$ cat src/rtl/riscv_multicycle_controller.sv
// Main FSM for the shared-ALU / shared-memory multi-cycle RV32I datapath.
// Optional `MEM_WAIT_EN adds a mem_ready handshake that stalls the memory states.
module riscv_multicycle_controller #(
  parameter bit ILLEGAL_HALT = 1'b0
) (
  input  logic       clk,
  input  logic       rst,
  input  logic [6:0] op,
  input  logic [2:0] func3,
  input  logic [6:0] func7,
  input  logic       Zero,
  input  logic       ALUResult_sign,
`ifdef MEM_WAIT_EN
  input  logic       mem_ready,
`endif
  output logic       PCWrite,
  output logic       AdrSrc,
  output logic       MemWrite,
  output logic       IRWrite,
  output logic       RegWrite,
  output logic [1:0] ResultSrc,
  output logic [1:0] ALUSrcA,
  output logic [1:0] ALUSrcB,
  output logic [2:0] ImmSrc,
  output logic [2:0] ALUControl,
  output logic [3:0] state,
  output logic       illegal
);

  typedef enum logic [3:0] {
    S_FETCH    = 4'd0,  S_DECODE  = 4'd1,  S_MEMADR = 4'd2,  S_MEMREAD = 4'd3,
    S_MEMWB    = 4'd4,  S_MEMWRITE = 4'd5, S_EXECR  = 4'd6,  S_ALUWB   = 4'd7,
    S_EXECI    = 4'd8,  S_JAL     = 4'd9,  S_JALR   = 4'd10, S_JALRWB  = 4'd11,
    S_BRANCH   = 4'd12, S_LUI     = 4'd13, S_HALT   = 4'd14
  } state_t;

  localparam logic [6:0] OP_LW   = 7'b0000011;
  localparam logic [6:0] OP_SW   = 7'b0100011;
  localparam logic [6:0] OP_R    = 7'b0110011;
  localparam logic [6:0] OP_I    = 7'b0010011;
  localparam logic [6:0] OP_JAL  = 7'b1101111;
  localparam logic [6:0] OP_JALR = 7'b1100111;
  localparam logic [6:0] OP_BR   = 7'b1100011;
  localparam logic [6:0] OP_LUI  = 7'b0110111;

  state_t st, nxt;
  logic   set_illegal, mem_rdy;
  logic   pc_we, mem_we, ir_we, reg_we;
  logic   unused_func7;

`ifdef MEM_WAIT_EN
  assign mem_rdy = mem_ready;
`else
  assign mem_rdy = 1'b1;
`endif

  assign unused_func7 = ^{func7[6], func7[4:0]};

  function automatic logic [2:0] alu_decode(input logic [2:0] f3, input logic sub_en);
    case (f3)
      3'b000:  alu_decode = sub_en ? 3'b001 : 3'b000;
      3'b010:  alu_decode = 3'b101;
      3'b110:  alu_decode = 3'b011;
      3'b111:  alu_decode = 3'b010;
      default: alu_decode = 3'b000;
    endcase
  endfunction

  // Signed compares come from the subtraction sign alone; overflow is not corrected.
  function automatic logic branch_taken(input logic [2:0] f3, input logic z, input logic s);
    case (f3)
      3'b000:  branch_taken = z;
      3'b001:  branch_taken = !z;
      3'b100:  branch_taken = s;
      3'b101:  branch_taken = !s;
      default: branch_taken = 1'b0;
    endcase
  endfunction

  always_ff @(posedge clk or negedge rst) begin
    if (!rst) begin
      st      <= S_FETCH;
      illegal <= 1'b0;
    end else begin
      st <= nxt;
      if (set_illegal) illegal <= 1'b1;
    end
  end

  always_comb begin
    nxt         = st;
    set_illegal = 1'b0;
    pc_we       = 1'b0;
    mem_we      = 1'b0;
    ir_we       = 1'b0;
    reg_we      = 1'b0;
    AdrSrc      = 1'b0;
    ResultSrc   = 2'b00;
    ALUSrcA     = 2'b00;
    ALUSrcB     = 2'b00;
    ImmSrc      = 3'b000;
    ALUControl  = 3'b000;
    case (st)
      S_FETCH: begin
        ALUSrcB   = 2'b10;
        ResultSrc = 2'b10;
        if (mem_rdy) begin
          ir_we = 1'b1;
          pc_we = 1'b1;
          nxt   = S_DECODE;
        end
      end
      S_DECODE: begin
        // Speculatively form OldPC+imm so branch/jal targets sit in ALUOut.
        ALUSrcA = 2'b01;
        ALUSrcB = 2'b01;
        ImmSrc  = (op == OP_JAL) ? 3'b011 : 3'b010;
        case (op)
          OP_LW, OP_SW: nxt = S_MEMADR;
          OP_R:         nxt = S_EXECR;
          OP_I:         nxt = S_EXECI;
          OP_JAL:       nxt = S_JAL;
          OP_JALR:      nxt = S_JALR;
          OP_BR:        nxt = S_BRANCH;
          OP_LUI:       nxt = S_LUI;
          default: begin
            set_illegal = 1'b1;
            nxt         = ILLEGAL_HALT ? S_HALT : S_FETCH;
          end
        endcase
      end
      S_MEMADR: begin
        ALUSrcA = 2'b10;
        ALUSrcB = 2'b01;
        ImmSrc  = (op == OP_SW) ? 3'b001 : 3'b000;
        nxt     = (op == OP_SW) ? S_MEMWRITE : S_MEMREAD;
      end
      S_MEMREAD: begin
        AdrSrc = 1'b1;
        if (mem_rdy) nxt = S_MEMWB;
      end
      S_MEMWB: begin
        ResultSrc = 2'b01;
        reg_we    = 1'b1;
        nxt       = S_FETCH;
      end
      S_MEMWRITE: begin
        AdrSrc = 1'b1;
        mem_we = 1'b1;
        if (mem_rdy) nxt = S_FETCH;
      end
      S_EXECR: begin
        ALUSrcA    = 2'b10;
        ALUControl = alu_decode(func3, func7[5]);
        nxt        = S_ALUWB;
      end
      S_EXECI: begin
        ALUSrcA    = 2'b10;
        ALUSrcB    = 2'b01;
        ALUControl = alu_decode(func3, 1'b0);
        nxt        = S_ALUWB;
      end
      S_ALUWB: begin
        reg_we = 1'b1;
        nxt    = S_FETCH;
      end
      S_JAL: begin
        ALUSrcA = 2'b01;
        ALUSrcB = 2'b10;
        pc_we   = 1'b1;
        nxt     = S_ALUWB;
      end
      S_JALR: begin
        ALUSrcA   = 2'b10;
        ALUSrcB   = 2'b01;
        ResultSrc = 2'b10;
        pc_we     = 1'b1;
        nxt       = S_JALRWB;
      end
      S_JALRWB: begin
        ALUSrcA   = 2'b01;
        ALUSrcB   = 2'b10;
        ResultSrc = 2'b10;
        reg_we    = 1'b1;
        nxt       = S_FETCH;
      end
      S_BRANCH: begin
        ALUSrcA    = 2'b10;
        ALUControl = 3'b001;
        pc_we      = branch_taken(func3, Zero, ALUResult_sign);
        nxt        = S_FETCH;
      end
      S_LUI: begin
        ImmSrc    = 3'b100;
        ResultSrc = 2'b11;
        reg_we    = 1'b1;
        nxt       = S_FETCH;
      end
      S_HALT:  nxt = S_HALT;
      default: nxt = S_FETCH;
    endcase
  end

  // Architectural write enables are masked for the whole time reset is held.
  assign PCWrite  = pc_we  & rst;
  assign IRWrite  = ir_we  & rst;
  assign RegWrite = reg_we & rst;
  assign MemWrite = mem_we & rst;
  assign state    = st;

endmodule
$ cat config.mk
export PLATFORM = asap7
export DESIGN_NAME = riscv_multicycle_controller
export DESIGN_NICKNAME = d
export VERILOG_FILES = /design/src/rtl/riscv_multicycle_controller.sv
export SDC_FILE = /design/constraint.sdc
export NUM_CORES = 1
export LEC_CHECK = 0
export ABC_CLOCK_PERIOD_IN_PS = 310
export BUFFER_PORTS_ARGS = -buffer_cell BUFx2_ASAP7_75t_R
export CAP_MARGIN = 10
export CORE_ASPECT_RATIO = 0.8
export CORE_MARGIN = 2.5
export CORE_UTILIZATION = 40
export CORNER = TC
export DETAILED_ROUTE_END_ITERATION = 16
export PLACE_DENSITY = 0.7
export SLEW_MARGIN = 20
export SYNTH_ARGS = -nofsm -noshare
export SYNTH_HDL_FRONTEND = slang
export SYNTH_SLANG_ARGS = --single-unit
$ cat constraint.sdc
# times in ps, capacitances in fF
create_clock -name clk -period 310 [get_ports clk]
set_input_delay 46.5 -clock clk [delete_from_list [all_inputs] [get_ports clk]]
set_output_delay 46.5 -clock clk [all_outputs]
set_load 2 [all_outputs]
# --- After elaboration in Yosys (flattened, before gate mapping) ---
# Index checks and enable logic that the tools add are counted.
# W data, S select, Z words.
op_classes:
  mux: 21
  bitwise_logic: 4
  eq_ne: 28
  n_reduce_logical: 15
op_table:
  columns: ["cell", "count"]
  rows:
  - ["$pmux W4 S7", 2]
  - ["$eq A4 B4 Y1 const B", 7]
  - ["$pmux W3 S3", 3]
  - ["$eq A7 B6 Y1 const B", 3]
  - ["$eq A7 B7 Y1 const B", 3]
  - ["$eq A4 B3 Y1 const B", 4]
  - ["$reduce_or A3 Y1", 5]
  - ["$eq A3 B3 Y1 const B", 4]
  - ["$pmux W3 S4", 1]
  - ["$mux W1", 9]
  - ["$eq A4 B2 Y1 const B", 2]
  - ["$pmux W2 S2", 2]
  - ["$reduce_or A4 Y1", 2]
  - ["$reduce_or A8 Y1", 1]
  - ["$eq A7 B2 Y1 const B", 1]
  - ["$eq A7 B5 Y1 const B", 1]
  - ["$pmux W2 S3", 1]
  - ["$reduce_or A5 Y1", 1]
  - ["$and A1 B1 Y1", 4]
  - ["$eq A4 B1 Y1 const B", 1]
  - ["$logic_not A4 Y1", 1]
  - ["$pmux W1 S4", 1]
  - ["$reduce_or A2 Y1", 2]
  - ["$eq A3 B1 Y1 const B", 1]
  - ["other kinds (5)", 6]
word_totals:
  word_cells: 70
  ff_bits: 5
  in_bits: 21
  out_inout_bits: 22

# --- Longest topological paths before layout ---
# Gate-level depths: netlist of run 1.
logic_depth:
  word_depth: 4
  ltp_mapped: 6
  mapped_depth_nobuf: 4

# --- Least setup slack after synthesis of run 1 ---
# OpenSTA, ideal clock, no wires.
synth_path:
  path_kind: "register to output"
  start: "register st[0], in the netlist state[0]"
  end: "output ImmSrc[0]"
  path_stages_with_launch: 7
  required_time_ps: 263.5
  path_slack_ps: 63.1
  t_arrival_ps: 200.4
  n_path_buf: 2
  path_cell_list: "DFFASRHQNx1 BUFx6f INVx8 AND4x1 BUFx6f AND4x1 AO21x2"
synth_between:
  elab_chain_cells: 2
  elab_cells_between_ends: 4
  classes_between: "3 x eq/ne; 1 x mux"
synth_rtl:
  columns: ["item", "line_no", "rtl"]
  rows:
  - ["from (decl)", "46", "state_t st, nxt;"]
  - ["from (signal assigned)", "85", "st <= nxt;"]
  - ["$eq A4 B4 Y1, or another cell as far along", "103", "case (st)"]
  - ["$pmux W3 S3 (*)", "103", null]
  - ["to (decl)", "24", "output logic [2:0] ImmSrc,"]
# Every way passes the cells marked *; elsewhere a longest branch is shown, timed or not.

# --- Worst setup path in the final report of run 1 ---
layout_path:
  start: "register st[3], in the netlist state[3]"
  end: "output PCWrite"
layout_between:
  elab_chain_cells: 4
  elab_cells_between_ends: 7
  classes_between: "3 x eq/ne; 1 x mux; 1 x bitwise; 2 x reduce/logical"
layout_rtl:
  columns: ["item", "line_no", "rtl"]
  rows:
  - ["$eq A4 B4 Y1 or $logic_not A4 Y1 (tied branches)", "103", null]
  - ["$reduce_or A3 Y1 (no source line)", null, null]
  - ["$pmux W1 S2 (*)", "103", null]
  - ["$and A1 B1 Y1 (*)", "205", "assign PCWrite = pc_we & rst;"]
  - ["to (decl)", "16", "output logic PCWrite,"]
# Marks and branches as above.

==> impl_metrics.ini, run 1 <==
[status]
status = finished clean

[finish]
area_growth_pct = 36.6
num_antenna_cells = 0
nFillCells = 165
drive_above_1_share = 0.513
nets = 182

[sta]
max_freq_mhz = 3290
drv_slew = 0
fin_tns_setup_ps = 0
period_needed_ps = 304
rsz0062_at_grt = false
relSlewSlack = 0.813
min_period_over_period = 0.980
tightest_slew_ps = 59.7
finalHoldViolations = 0
finalSetupViolCount = 0
finalClockSkew_ps = 1.64
fin_ws_ps = 6.19

[clock_network]
cts_buffers = 3
holdBufCountCts = 0
cts.clk_slew.worst_paths_ps = 12
ctsResizeCount = 0
insertion_delay_ps = 35
clockBufferDepth = 2
h-tree-depth = 1
clock-sinks = 5
cts_tree = done
cts-root-buf = BUFx2

[global_routing]
grt_pass1_vias = 1168
grt_use_total = 0.0388
grt-ovfl-total = 0
grt_max_degree = 19
grt_pass1_wl_um = 562

[floorplanning]
dieArea_um2 = 110
ios = 43
fp.dieW_um = 11.1
coreArea_um2 = 27.8
initial_core_util = 0.433
die_y_um = 9.90
rows = 17

[detailed_routing]
m4_length_um = 27
wl_per_cell_um = 1.82
drc = 0
wl_um = 354
ant_nets = 0
avgViaCountPerCell = 6.47
num_vias = 1255
wirelength_m2_um = 116
first_iter_violations = 48
first_pass_iters = 2
wl_m3_um = 183

[pwr]
vdd_drop_max_mv = 2.97
power_leakage_nw = 14.8
p_per_area_nw_per_um2 = 16300

[synthesis]
ys_warn_count = 1
yosysSeqAreaShare = 0.158
synthCells = 113
ys_ff_latch = 5
synth_cell_type_count = 30
ys_async_sr_fraction = 1.00
synth_area_um2 = 12.0
synth_ff_type = DFFASRHQNx1
synth.avg_cell_area_um2 = 0.106

[run]
drv_cap = 0

[worst_setup_path]
crit_buf_inv = 2
critical_path_class = register to output port
critPathTopFamily = flip-flops
critPathRequiredTime_ps = 264
worstSetupStartpointType = register
crit_start = state[3]$_DFF_PN0_
max_stage_delay_ps = 78
cp.arrival_ps = 257
worstReg2RegStart = state[3]$_DFF_PN0_
slowest_stage = DFFASRHQNx1
cp-end-kind = output port
critPathMaxFanout = 6
path_cells = BUFx3 -> XNOR2x2 -> AO22x1 -> AO32x1 -> BUFx2

[placed_design]
port_buffers = 36
dp_hpwl_um = 291
place_congestion = 0.479
place_ws_ps = 33.9

[worst_hold_path]
hp-class = input pin to async pin
flip-flops by register name, summed over array words and instances, names as in the netlist:
register / count
illegal: 1
state: 4
cells in the final DEF (no fill, tap or decap), types with 3 or more instances in the layout:
cell type	synthesis	final
BUFx2	4	40
AND3x1	21	21
INVx1	10	10
AO21x1	10	10
BUFx3	3	10
AND2x2	9	9
OA21x2	9	9
AND4x1	7	7
DFFASRHQNx1	5	5
TIEHIx1	1	5
NOR2x1	4	4
AO32x1	4	4
AND5x1	3	3
through the flow:
| step | power, mW | util | area, µm² | hold slack (ps) | std cells |
|---|---|---|---|---|---|
| 2_1_floorplan | 0.195 | - | 12.2 | 25.3 | 117 |
| 3_3_place_gp | 0.242 | 0.567 | 15.7 | 46.4 | 186 |
| 3_5_place_dp | 0.244 | 0.567 | 15.7 | 47.0 | 186 |
| 4_1_cts | 0.269 | 0.589 | 16.3 | 8.27 | 193 |
| 5_1_grt | 0.279 | 0.592 | 16.4 | 7.55 | 194 |
| 6_report | 0.268 | 0.592 | 16.4 | 8.69 | 194 |
cell families after synthesis:
group | share of synthesized area
xor+xnor | 0.0400
buf+inv | 0.136
other cells | 0.00364
simple gates | 0.367
compound gates | 0.296
flops | 0.158
timing repair:
item                                    4_1_cts  5_1_grt
setup buffers                                 3        1
gates cloned                                  0        0
endpoints found under the setup margin        3        2
layer usage:
layer  part of all wire  up-vias  track usage
M1                    -      500            -
M2                 0.33      650       0.0740
M3                 0.52       75       0.0796
M4                0.076       30       0.0117
M5                0.076        0       0.0230
M6                    0        0            0
M7                    0        -            0
layout make-up:
cell class / instances / area, µm² / share of cell area
Tie cell: 5 / 0.219 / 0.0133
Tap cell: 34 / 0.991 / 0.0603
Clock buffer: 4 / 0.292 / 0.0177
Multi-Input combinational cell: 84 / 8.46 / 0.515
Inverter: 14 / 0.787 / 0.0479
Timing Repair Buffer: 48 / 3.79 / 0.231
Sequential cell: 5 / 1.90 / 0.115
final timing paths:
check                                 endpoint  slack (ps)  cells after the start
hold reg to reg            illegal$_DFFE_PN0P_          56                      1
setup reg to reg            state[0]$_DFF_PN0_          60                      5
setup / recovery                       PCWrite           6                      5
min in group clk           illegal$_DFFE_PN0P_          45                      3
max in group asynchronous   state[0]$_DFF_PN0_         290                      1
hold / removal              state[1]$_DFF_PN0_           9                      1
worst reg2reg max path, delay by kind of cell, from the launching register on:
family	cells	stage delay (ps)
buffers and inverters	2	59
AND/OR/NAND/NOR	3	96
flip-flops	1	78
report_power, final:
group / total, mW / switching [mW] / internal [mW]
Combinational: 0.219 / 0.111 / 0.108
Sequential: 0.0276 / 0.00257 / 0.0250
Clock: 0.0206 / 0.00775 / 0.0129
Total: 0.268 / 0.121 / 0.146
synthesized netlist by cell type (all sizes together) (3+ instances only):
cell / instances / area share
AO21: 11 / 0.081
BUF: 9 / 0.070
AND5: 3 / 0.029
OA21: 9 / 0.076
NOR2: 4 / 0.029
AND4: 7 / 0.059
DFFASRHQN: 5 / 0.16
INV: 14 / 0.065
AND2: 9 / 0.065
AND3: 21 / 0.15
AO32: 4 / 0.039
No activity file was read; power rests on OpenSTA's default activity.
==> run 2, diff against run 1 <==
Settings changed: GPL_TIMING_DRIVEN set to 0.
==> run 2 against run 1 <==
Highest routed layer unchanged. Worst hold slack got worse by 0.83 ps. Maximum frequency increased by 0.56%. Via count decreased by 0.64%. Clock skew increased by 0.21 ps. Utilization decreased by 0.58 points. Die area unchanged. Final area decreased by 0.98%. Count of clock-buffer cells in the layout unchanged. Critical path depth increased by 2. Wire length decreased by 3.1%. Largest power group unchanged. Largest cell class unchanged. Register-to-register slack improved by 27 ps.
==> impl_metrics.ini, run 2 (synthesized netlist as in run 1, its figures left out) <==
[global_routing]
grtUsagem3 = 0.0796
grt.m2_usage = 0.0702
grt-ovfl-total = 0
grt_max_degree = 11
grt_pass1_wl_um = 540
grt.m4_usage = 0.0102
gr-max-usage-layer = M3
grt_use_total = 0.0369
grt_pass1_vias = 1154

[detailed_routing]
wl_per_cell_um = 1.79
wl_um = 343
first_iter_violations = 37
first_pass_iters = 4
num_vias = 1247
ant_nets = 0
drc = 0
avgViaCountPerCell = 6.49

[floorplanning]
initial_core_util = 0.433
fp.dieW_um = 11.1
coreArea_um2 = 27.8
dieArea_um2 = 110
die_y_um = 9.90
ios = 43
rows = 17

[worst_setup_path]
cp.arrival_ps = 256
critical_path_class = register to output port
worstSetupStartpointType = register
critPathMaxFanout = 9
critPathRequiredTime_ps = 264
cp-end-kind = output port

[clock_network]
cts.clk_slew.worst_paths_ps = 12
clock-sinks = 5
cts_buffers = 3
cts-root-buf = BUFx2
holdBufCountCts = 0
clockBufferDepth = 2
insertion_delay_ps = 35
h-tree-depth = 1
cts_tree = done

[sta]
finalSetupViolCount = 0
fin_tns_setup_ps = 0
period_needed_ps = 302
min_period_over_period = 0.975
tightest_slew_ps = 38.4
max_freq_mhz = 3310
hold_slack_ps = 7.86
finalClockSkew_ps = 1.85
rsz0062_at_grt = false
drv_slew = 0
finalHoldViolations = 0
relSlewSlack = 0.880

[pwr]
p_per_area_nw_per_um2 = 16700
vdd_drop_max_mv = 2.82
fin_total_pwr_mw = 0.272
power_leakage_nw = 14.3

[finish]
largest_reg_flops = 4
area_growth_pct = 35.3
drive_above_1_share = 0.506
mostFrequentLayoutCells = BUFx2 (43), AND3x1 (21), INVx1 (10), AO21x1 (10)
nets = 180
nFillCells = 189
num_antenna_cells = 0
fin_area_um2 = 16.3
layout_commonest_cell = BUFx2
post-route-util = 0.586

[placed_design]
port_buffers = 36
dpl_cell_area_um2 = 15.8
place_congestion = 0.472
dp_hpwl_um = 293

[worst_hold_path]
hp-class = input pin to async pin

[run]
drv_cap = 0

[status]
status = finished clean
-- run 2: cell types whose count changed in the layout (fill, tap and decap cells not counted), sizes merged --
cell | previous run | this run
BUF | 52 | 50
-- run 2: area by class of cell --
class	count	area, µm²	share of cell area
plain buffers	9	0.919	0.0565
clock buffers	4	0.292	0.0179
inverters	14	0.787	0.0484
multi-input cells	84	8.46	0.520
flip-flops and latches	5	1.90	0.116
well taps	34	0.991	0.0609
tie cells	5	0.219	0.0134
repair buffers	37	2.71	0.167
-- run 2: timing repair --
action / 4_1_cts / 5_1_grt
setup buffers: 0 / 1
resized for setup: 0 / 2
endpoints found under the setup margin: 0 / 2
-- run 2: per-stage QoR --
step,cells,setup slack (ps)
after floorplan,117,63.1
after CTS,191,3.23
after global routing,192,0.198
final,192,7.88
after detailed placement,187,42.4
after global placement,187,42.7
-- run 2: routing by layer --
| layer | wire (µm) | up-vias | part of all wire |
|---|---|---|---|
| M5 | 20 | 0 | 0.058 |
| M3 | 178 | 85 | 0.52 |
| M6 | 0 | 0 | 0 |
| M2 | 110 | 632 | 0.32 |
| M7 | 0 | - | 0 |
| M1 | - | 496 | - |
| M4 | 34 | 34 | 0.099 |
-- run 2: report_power, final --
group	total [mW]	switching [mW]	internal [mW]	leakage [nW]
logic	0.224	0.112	0.111	13.2
clock network	0.0204	0.00748	0.0129	0.273
registers	0.0274	0.00241	0.0250	0.852
total	0.272	0.122	0.149	14.3
-- run 2: worst paths after layout --
kind	start	slack, ps	cells after the start	endpoint
hold / removal	rst	8	1	state[2]$_DFF_PN0_
hold reg to reg	illegal$_DFFE_PN0P_	55	1	illegal$_DFFE_PN0P_
min in group clk	op[6]	46	3	illegal$_DFFE_PN0P_
setup / recovery	state[0]$_DFF_PN0_	8	7	ImmSrc[0]
setup reg to reg	state[0]$_DFF_PN0_	87	6	state[0]$_DFF_PN0_
max in group asynchronous	rst	290	1	state[0]$_DFF_PN0_
-- run 2: critical path, stage by stage (launching register included) --
cell and delay, ps:
DFFASRHQNx1 59, BUFx6f 25, INVx8 8, AND4x1 33
BUFx6f 22, AND4x1 31, AO21x2 21, BUFx2 20
==> run 3, diff against run 2 <==
Settings changed: ABC_CLOCK_PERIOD_IN_PS 310 to 269, GPL_TIMING_DRIVEN 0 to 1, PLACE_DENSITY 0.7 to 0.72.
Clock period 310 ps to 269 ps, I/O delays scaled along.
==> run 3 against run 2 <==
Setup slack worse by 26 ps. The flow now finishes with violations (negative setup slack). Die area is the same. Global-route usage up 0.30 points.
==> impl_metrics.ini, run 3 (synthesized netlist as in run 1, its figures left out) <==
[status]
violations = negative setup slack
status = complete, but fails checks

[detailed_routing]
avgViaCountPerCell = 6.37
wl_per_cell_um = 1.81
first_iter_violations = 28
wl_m3_um = 195
highest_layer = M5
m4_length_um = 33
wl_um = 378
ant_nets = 0
first_pass_iters = 3
wirelength_m2_um = 116
drc = 0
num_vias = 1331

[worst_setup_path]
cp-end-kind = output port
critPathRequiredTime_ps = 229
worstSetupStartpointType = register
cp.arrival_ps = 247
ff2ff_path_depth = 6
critical_path_class = register to output port
critPathMaxFanout = 6

[floorplanning]
fp.dieW_um = 11.1
initial_core_util = 0.433
die_y_um = 9.90
ios = 43
coreArea_um2 = 27.8
dieArea_um2 = 110
rows = 17

[sta]
fin_ws_ps = -18.1
min_period_over_period = 1.07
finalClockSkew_ps = 2.19
fin_tns_setup_ps = -94.5
finalSetupViolCount = 7
drv_slew = 0
rsz0062_at_grt = true
finalHoldViolations = 0
tightest_slew_ps = 58.1
period_needed_ps = 287
max_freq_mhz = 3480
relSlewSlack = 0.818
hold_slack_ps = 1.62

[global_routing]
grt_pass1_wl_um = 591
grt_pass1_vias = 1270
grt_use_total = 0.0399
grt_max_degree = 11
grt-ovfl-total = 0

[pwr]
vdd_drop_max_mv = 4.14
power_leakage_nw = 18.8
fin_total_pwr_mw = 0.389
p_per_area_nw_per_um2 = 20900

[clock_network]
h-tree-depth = 1
clock-sinks = 5
cts_tree = done
cts.clk_slew.worst_paths_ps = 13
cts-root-buf = BUFx2
holdBufCountCts = 0
cts_buffers = 3
clockBufferDepth = 2
insertion_delay_ps = 35

[placed_design]
dpl_cell_area_um2 = 15.8
dp_hpwl_um = 286
placed_cells = 186
port_buffers = 36
place_congestion = 0.477

[finish]
area_growth_pct = 54.7
fin_area_um2 = 18.6
nets = 197
num_antenna_cells = 0
drive_above_1_share = 0.554
final_cells = 209
layout_commonest_cell = BUFx2
largest_reg_flops = 4
mostFrequentLayoutCells = BUFx2 (29), BUFx3 (28), AND3x1 (21)

[worst_hold_path]
hp-class = input pin to async pin

[run]
drv_cap = 0
run 3: critical path, stage by stage (launching register included):
cell,delay (ps)
DFFASRHQNx1,77
BUFx3,33
AND3x1,25
OA21x2,23
AND4x1,32
BUFx3,21
run 3: path summary, 6_finish.rpt:
path                                     start             endpoint  slack (ps)
setup reg to reg            state[0]$_DFF_PN0_   state[0]$_DFF_PN0_          33
setup / recovery            state[2]$_DFF_PN0_        ALUControl[2]         -18
hold reg to reg            illegal$_DFFE_PN0P_  illegal$_DFFE_PN0P_          56
max in group asynchronous                  rst   state[3]$_DFF_PN0_         254
min in group clk                         op[6]  illegal$_DFFE_PN0P_          40
hold / removal                             rst   state[1]$_DFF_PN0_           2
run 3: repair_timing:
item,4_1_cts,5_1_grt
setup endpoints to repair,8,10
pin swaps,5,1
endpoints found under the hold margin,0,0
resized for setup,16,13
setup buffers,15,3
gates cloned,1,1
run 3: layer usage:
metal | track usage | vias to the layer above
M1 | - | 530
M2 | 0.0721 | 666
M3 | 0.0879 | 103
M4 | 0.0106 | 32
M5 | 0.0219 | 0
M6 | 0 | 0
M7 | 0 | -
run 3: per-stage QoR:
step,setup WS [ps],utilization
after floorplan,28.3,-
after global placement,8.80,0.569
after detailed placement,6.04,0.569
after CTS,-16.4,0.644
after global routing,-23.5,0.670
final,-18.1,0.670
run 3: layout make-up:
class / instances / area [µm²]
fill: 151 / 9.16
tie: 5 / 0.219
timing repair buffer: 63 / 5.73
tap: 34 / 0.991
sequential: 5 / 1.90
clock buffer: 4 / 0.292
inverter: 14 / 0.846
multi-input combinational: 84 / 8.63
run 3: power by group:
group          internal (mW)  total (mW)  leakage, nW  switching (mW)
Combinational          0.186       0.330         17.7           0.144
Clock                 0.0149      0.0234        0.273         0.00853
Sequential            0.0289      0.0357        0.852         0.00678
